File: config.mk
export PLATFORM = ihp-sg13g2
export DESIGN_NAME = reg_file_decoded
export DESIGN_NICKNAME = d
export VERILOG_FILES = /design/src/rtl/reg_file_decoded.sv
export SDC_FILE = /design/constraint.sdc
export NUM_CORES = 2
export LEC_CHECK = 0
export BUFFER_PORTS_ARGS = -buffer_cell sg13g2_buf_2
export CORE_ASPECT_RATIO = 0.9
export CORE_UTILIZATION = 35
export CTS_CLUSTER_SIZE = 7
export DETAILED_ROUTE_END_ITERATION = 6
export PLACE_DENSITY = 0.61
export SETUP_SLACK_MARGIN = 0.5
export SYNTH_ARGS = -nofsm -noshare
export SYNTH_HDL_FRONTEND = slang
export SYNTH_SLANG_ARGS = --single-unit
File: constraint.sdc
create_clock -name clk -period 3.3 [get_ports clk]
set_clock_uncertainty 0.2 [all_clocks]
set_input_delay 0.495 -clock clk [delete_from_list [all_inputs] [get_ports clk]]
set_output_delay 0.495 -clock clk [all_outputs]
set_load 0.1 [all_outputs]
File: src/rtl/reg_file_decoded.sv
// Register file with one write port and two registered read ports.
// The write index is decoded to one-hot per-register enables. Register 0 can
// optionally be hardwired to zero. A same-edge write can optionally be
// forwarded to the read ports. A clear command zeroes every register, one
// register per cycle.
module reg_file_decoded #(
  parameter int ADDR_W   = 5,
  parameter int DATA_W   = 32,
  parameter int ZERO_REG = 1,
  parameter int BYPASS   = 1
) (
  input  logic              clk,
  input  logic              rst_n,
  input  logic              en,
  input  logic [ADDR_W-1:0] rd,
  input  logic [DATA_W-1:0] wdata,
  input  logic              re,
  input  logic [ADDR_W-1:0] rs1,
  input  logic [ADDR_W-1:0] rs2,
  input  logic              clr,
  output logic [DATA_W-1:0] rdata1,
  output logic [DATA_W-1:0] rdata2,
  output logic              rvalid,
  output logic              busy
);

  localparam int DEPTH = 1 << ADDR_W;

  typedef enum logic {IDLE, CLEAR} state_t;

  state_t            state, state_nxt;
  logic [ADDR_W-1:0] cnt, cnt_nxt;
  logic [DATA_W-1:0] regs [DEPTH];
  logic              wr_ok;
  logic              last;
  logic [DEPTH-1:0]  wr_vec;
  logic [DEPTH-1:0]  clr_vec;
  logic [DATA_W-1:0] val1, val2;

  // A write is taken only in IDLE. A same-edge clear wins over the write,
  // and writes to a hardwired-zero register 0 are discarded.
  assign wr_ok = (state == IDLE) && en && !clr && !((ZERO_REG != 0) && (rd == '0));
  assign last  = (cnt == ADDR_W'(DEPTH - 1));
  assign busy  = (state == CLEAR);

  // Next-state logic and clear counter advance.
  always_comb begin
    // NOTE: every signal driven here gets a default first, so no path leaves
    // it unassigned and no latch is inferred.
    state_nxt = state;
    cnt_nxt   = cnt;
    case (state)
      IDLE: begin
        if (clr) begin
          state_nxt = CLEAR;
          cnt_nxt   = '0;
        end
      end
      CLEAR: begin
        if (last) begin
          state_nxt = IDLE;
          cnt_nxt   = '0;
        end else begin
          cnt_nxt = cnt + ADDR_W'(1);
        end
      end
      default: state_nxt = IDLE;
    endcase
  end

  // State register and clear counter.
  always_ff @(posedge clk or negedge rst_n) begin
    // NOTE: sequential state is updated with <= so every flop samples values
    // from before the edge, independent of the order of the statements.
    if (!rst_n) begin
      state <= IDLE;
      cnt   <= '0;
    end else begin
      state <= state_nxt;
      cnt   <= cnt_nxt;
    end
  end

  // One-hot decode of the write index and of the register being cleared.
  always_comb begin
    wr_vec  = '0;
    clr_vec = '0;
    if (wr_ok)           wr_vec[rd]   = 1'b1;
    if (state == CLEAR)  clr_vec[cnt] = 1'b1;
  end

  // Register storage; each entry listens only to its own decoded enables.
  always_ff @(posedge clk or negedge rst_n) begin
    // NOTE: the array has an asynchronous reset because every register must
    // read 0 straight after reset; this forces flops rather than a RAM macro.
    if (!rst_n) begin
      for (int i = 0; i < DEPTH; i++) regs[i] <= '0;
    end else begin
      for (int i = 0; i < DEPTH; i++) begin
        if (clr_vec[i])     regs[i] <= '0;
        else if (wr_ok && wr_vec[i]) regs[i] <= wdata;
      end
    end
  end

  // Value seen by a read port: zero register, then forwarded write, then storage.
  function automatic logic [DATA_W-1:0] read_val(input logic [ADDR_W-1:0] idx);
    if ((ZERO_REG != 0) && (idx == '0))
      return '0;
    else if ((BYPASS != 0) && wr_ok && (rd == idx))
      return wdata;
    else
      return regs[idx];
  endfunction

  // Combinational read values for both ports.
  always_comb begin
    val1 = read_val(rs1);
    val2 = read_val(rs2);
  end

  // Registered read ports; data holds while no read is served.
  always_ff @(posedge clk or negedge rst_n) begin
    if (!rst_n) begin
      rdata1 <= '0;
      rdata2 <= '0;
      rvalid <= 1'b0;
    end else begin
      rvalid <= (state == IDLE) && re;
      if ((state == IDLE) && re) begin
        rdata1 <= val1;
        rdata2 <= val2;
      end
    end
  end

endmodule

* Yosys cells after proc, flatten, opt, wreduce, memory -nomap -nowiden
Cells that the tools add are included.
** Operators by class
- Order comparisons :: 6
- Eq/ne operators :: 4
- Reduce and logical (&&, ||, !) cells :: 77
- Bitwise gates (word level) :: 3
- $add $sub $neg :: 1
- Muxes and demuxes :: 86
** Operators with widths (number)
- $mux W32 :: 74
- $bmux W32 S5 :: 2
- $reduce_bool A2 Y1 :: 32
- $logic_and A1 B1 Y1 :: 40
- $logic_not A5 Y1 :: 3
- $ge A6 B6 Y1 const B :: 2
- $lt A5 B6 Y1 const B :: 2
- $not A5 Y6 :: 2
- $demux W1 S5 :: 2
- $eq A5 B5 Y1 :: 2
- $ge A5 B1 Y1 const B :: 2
- $mux W5 :: 2
- $pmux W5 S2 :: 1
- $add A5 B1 Y5 const B :: 1
- $eq A5 B5 Y1 const B :: 1
- $mux W1 :: 4
- $logic_not A1 Y1 :: 2
- $ne A2 B2 Y1 const B :: 1
- $pmux W1 S2 :: 1
- $not A1 Y1 :: 1
** Word-level totals
- Word-level logic and storage cells :: 214
- Output and inout bits :: 66
- Register bits after elaboration :: 1095

* Depth between registers and ports, before layout
- Depth after elaboration :: 8
- Gate-level depth with buffers :: 12

* Worst setup path before layout
No wires, ideal clock.
- Kind :: input port to flip-flop
- From :: in rs1[2]
- To :: reg rdata1[11]
- Arrival :: 1.482 ns
- Library setup time :: 0.119 ns
- Setup slack :: 1.499 ns
- Required time :: 2.981 ns
- Cell stages on the path :: 8
- Cell sequence :: buf_4 buf_8 buf_4 mux4_1 a22oi_1 a221oi_1 a21o_1 a21o_1
** Between the ends
- Longest elaborated chain between the ends :: 6
** Ends and longest elaborated chain
- start, declared :: line 18 : input logic [ADDR_W-1:0] rs1,
- $not A5 Y6 (implied by the code) :: line 113 : return regs[idx];
- $bmux W32 S5 :: line 113
- $mux W32 (implied by the code) (2 in series) :: line 113
- $mux W32 :: line 110 : else if ((BYPASS != 0) && wr_ok && (rd == idx))
- $mux W32 * :: line 108 : if ((ZERO_REG != 0) && (idx == '0))
- end signal, assigned :: line 131 : rdata1 <= val1;
- end, declared :: line 21 : output logic [DATA_W-1:0] rdata1,
Every way passes the cells marked *; elsewhere a longest branch is shown, timed or not. The select of a mux whose other input is x is not followed.
A chain may end at the register's enable or synchronous reset.

* Worst setup path after layout
- From :: in clr
- To :: reg regs[744] (netlist bit)
** Between the ends
- Longest elaborated chain between the ends :: 6
** Ends and longest elaborated chain
- start, declared :: line 20 : input logic clr,
- $logic_not A1 Y1 * :: line 42 : assign wr_ok = (state == IDLE) && en && !clr && !((ZERO_REG != 0) && (rd == '0));
- $logic_and A1 B1 Y1 * (2 in series) :: line 42
- $mux W32 :: line 88 : if (wr_ok) wr_vec[rd] = 1'b1;
- $logic_and A1 B1 Y1 * :: line 101 : else if (wr_ok && wr_vec[i]) regs[i] <= wdata;
- $reduce_bool A2 Y1 (no line) *
- end signal, assigned by index :: line 101
- end, declared :: line 33 : logic [DATA_W-1:0] regs [DEPTH];
Every way passes the cells marked *; elsewhere a longest branch is shown, timed or not.

==> flow_metrics.env <==
export IMPL_areaGrowthSynthToFinish_pct=9.39
export IMPL_gp_congestion=0.552
export IMPL_start_util_pct=35.4
export IMPL_worstPathRequired_ps=3410
export IMPL_fp_coreArea_sq_um=309000
export IMPL_track_usage_pct=12.3
export IMPL_clk_pin_slew_ps=20
export IMPL_clk_latency_ps=430
export IMPL_synthTopCellsByArea="dfrbpq_1, mux4_1, a22oi_1"
export IMPL_vias=50400
export IMPL_die_area_sq_um=353000
export IMPL_p_leak_nw=12600
export IMPL_dp_hpwl_um=261000
export IMPL_via_per_inst=8.12
export IMPL_drive_above_1_share_pct=8.95
export IMPL_grt_max_degree=17
export IMPL_grt_use_metal2_pct=26.8
export IMPL_synthFlopType="dfrbpq_1"
export IMPL_numCtsBuffers=206
export IMPL_synth_top_area_share_pct=49.0
export IMPL_syn_inst=5517
export IMPL_drt_iter0_markers=4910
export IMPL_whs_ps=89.9
export IMPL_ys_types=38
export IMPL_cts_setup_buffers=0
export IMPL_vdd_drop_max_mv=12.0
export IMPL_fin_area_sq_um=120000
export IMPL_numPortBuffers=117
export IMPL_antenna_cells=0
export IMPL_dr_pass1_iters=5
export IMPL_multi_input_area_sq_um=41800
export IMPL_tritoncts="done"
export IMPL_pre_cts_ws_ps=337
export IMPL_fillers=18500
export IMPL_maxCapViolCount=0
export IMPL_ys_seq_area_share_pct=49.0
export IMPL_seq_area_sq_um=53600
export IMPL_grt_util_metal4_pct=1.07
export IMPL_grt_use_metal3_pct=21.6
export IMPL_htreeDepth=5
export IMPL_ys_seq_elements=1095
export IMPL_slew_violations=0
export IMPL_setup_viol=0
export IMPL_cts_path_max_buffers=4
export IMPL_yosys_warnings=1
export IMPL_worst_setup_path_end_kind="register"
export IMPL_dp_cells=5985
export IMPL_worstPathArrival_ps=2980
export IMPL_path_class="in2reg"
export IMPL_period_minus_slack_ps=2870
export IMPL_fmax_ghz=0.348
export IMPL_synth_nets=5569
export IMPL_grt_pass1_wl_um=474000
export IMPL_well_tap_count=0
export IMPL_io_pins=118
export IMPL_hold_path_class="reg2reg"
export IMPL_slew_headroom_pct=66.1
export IMPL_yosysMostFrequentCell="dfrbpq_1"
export IMPL_yosysTopAreaCell="dfrbpq_1"
export IMPL_hold_viol=0
export IMPL_ant_nets=0
export IMPL_drv_fanout=1
export IMPL_cp_max_fo=8
export IMPL_drcViolationCount=0
export IMPL_final_cells=6213
export IMPL_violations="max-fanout violations"
export IMPL_fin_crit_sh_pct=87.0
export IMPL_nets=6263
export IMPL_drt_wirelength_per_cell_um=56.1
export IMPL_yosys_top_cells_count="dfrbpq_1, inv_1, a22oi_1"
export IMPL_outcome="complete, but fails checks"
export IMPL_clkSinkCount=1095
export IMPL_worst_pin_slew_ps=849
export IMPL_crit_path_start_kind="input pin"
export IMPL_tns_ps=0
export IMPL_layout_setup_ws_ps=429
export IMPL_synth_avg_cell_area_sq_um=19.8
export IMPL_grt_overflow=0
export IMPL_die_y_um=566
export IMPL_cts_root_buf="buf_16"
export IMPL_rows=139
export IMPL_totalWireLength_um=349000
export IMPL_place_area_sq_um=110000
export IMPL_fp_dieW_um=625
export IMPL_power_density_nw_per_um2=360
export IMPL_syn_area_sq_um=109000
export IMPL_grt_setup_unrepaired="no"
export IMPL_top_usage_layer="Metal2"
export IMPL_grt_pass1_vias=48800
export IMPL_grt_antenna_before_repair=3
## registers in the layout (all words and copies together) (netlist names)
name    flops
regs     1024
rdata1     32
rdata2     32
cnt         5
rvalid      1
busy        1
## final cells by class
class / instances / share of cell area, %
sequential: 1095 / 44.8
multi-input combinational: 2780 / 34.9
clock buffer: 209 / 7.92
timing repair buffer: 1126 / 7.85
inverter: 1002 / 4.56
clock inverter: 1 / 0.00909
## per-layer routing
metal | share of wire, % | routed length, um
Metal2 | 43 | 151000
Metal3 | 48 | 168000
Metal4 | 7.7 | 27000
Metal5 | 0.85 | 2970
## per-stage QoR
step	util (%)	total power, mW
2_1_floorplan	-	27.1
5_1_grt	38.7	44.1
6_report	38.7	43.2
3_3_place_gp	35.5	29.2
3_5_place_dp	35.5	29.3
4_1_cts	38.7	42.9
## worst paths after layout
| check | startpoint | endpoint | slack [ps] | cells after the start |
|---|---|---|---|---|
| max | clr | regs[744] | 430 | 10 |
| min | regs[1006] | regs[1006] | 90 | 1 |
| max reg2reg | busy | regs[744] | 810 | 8 |
| min reg2reg | regs[1006] | regs[1006] | 90 | 1 |
| max in group asynchronous | rst_n | regs[824] | 1670 | 5 |
| min in group asynchronous | rst_n | regs[177] | 340 | 2 |
## power breakdown
group,internal (mW),switching [mW]
registers,21.0,1.16
clock network,9.21,4.56
logic,2.70,4.52
total,32.9,10.2
## cells in the final DEF, fill, tap and decap left out, types with 2 or more instances in the layout
cell type	count
and2_1	33
nor3_1	12
a221oi_1	58
nor4_1	30
nor2b_1	51
a21oi_2	10
nor2b_2	2
buf_4	31
or3_1	11
nand3_1	38
and3_1	3
buf_8	23
inv_2	3
nor3_2	8
nand2_1	327
dfrbpq_1	1095
o21ai_1	437
nand4_1	7
nand3b_1	4
nand2b_1	54
buf_1	801
buf_16	209
a21oi_1	22
xor2_1	11
a21o_1	17
nor2_1	172
dlygate4sd3_1	18
mux4_1	481
a22oi_1	821
or2_1	15
buf_2	253
nor4_2	2
nor2_2	12
inv_1	999
mux2_1	137
## what timing repair did
| action | CTS | global route |
|---|---|---|
| setup endpoints to repair | 0 | 12 |
| gates resized for setup | 0 | 2 |
| hold buffers | 16 | 2 |
| hold endpoints to repair | 33 | 2 |
## worst max-delay path, cell delays in order
cell           delay [ps]
dlygate4sd3_1         440
buf_2                 140
nand2b_1              140
nor4_2                280
and2_1                450
a21oi_2               380
buf_2                 300
buf_1                 170
a22oi_1               120
inv_1                  40
## logic make-up after synthesis
family                 count (synthesis)  synth area share [%]
multiplexers                         618                  19.0
XOR/XNOR                              12                 0.159
buffers and inverters               1642                  12.9
flip-flops                          1095                  49.0
AO/OA/AOI/OAI                       1365                  13.0
AND/OR/NAND/NOR                      785                  5.91
No activity file was read; power rests on OpenSTA's default activity.
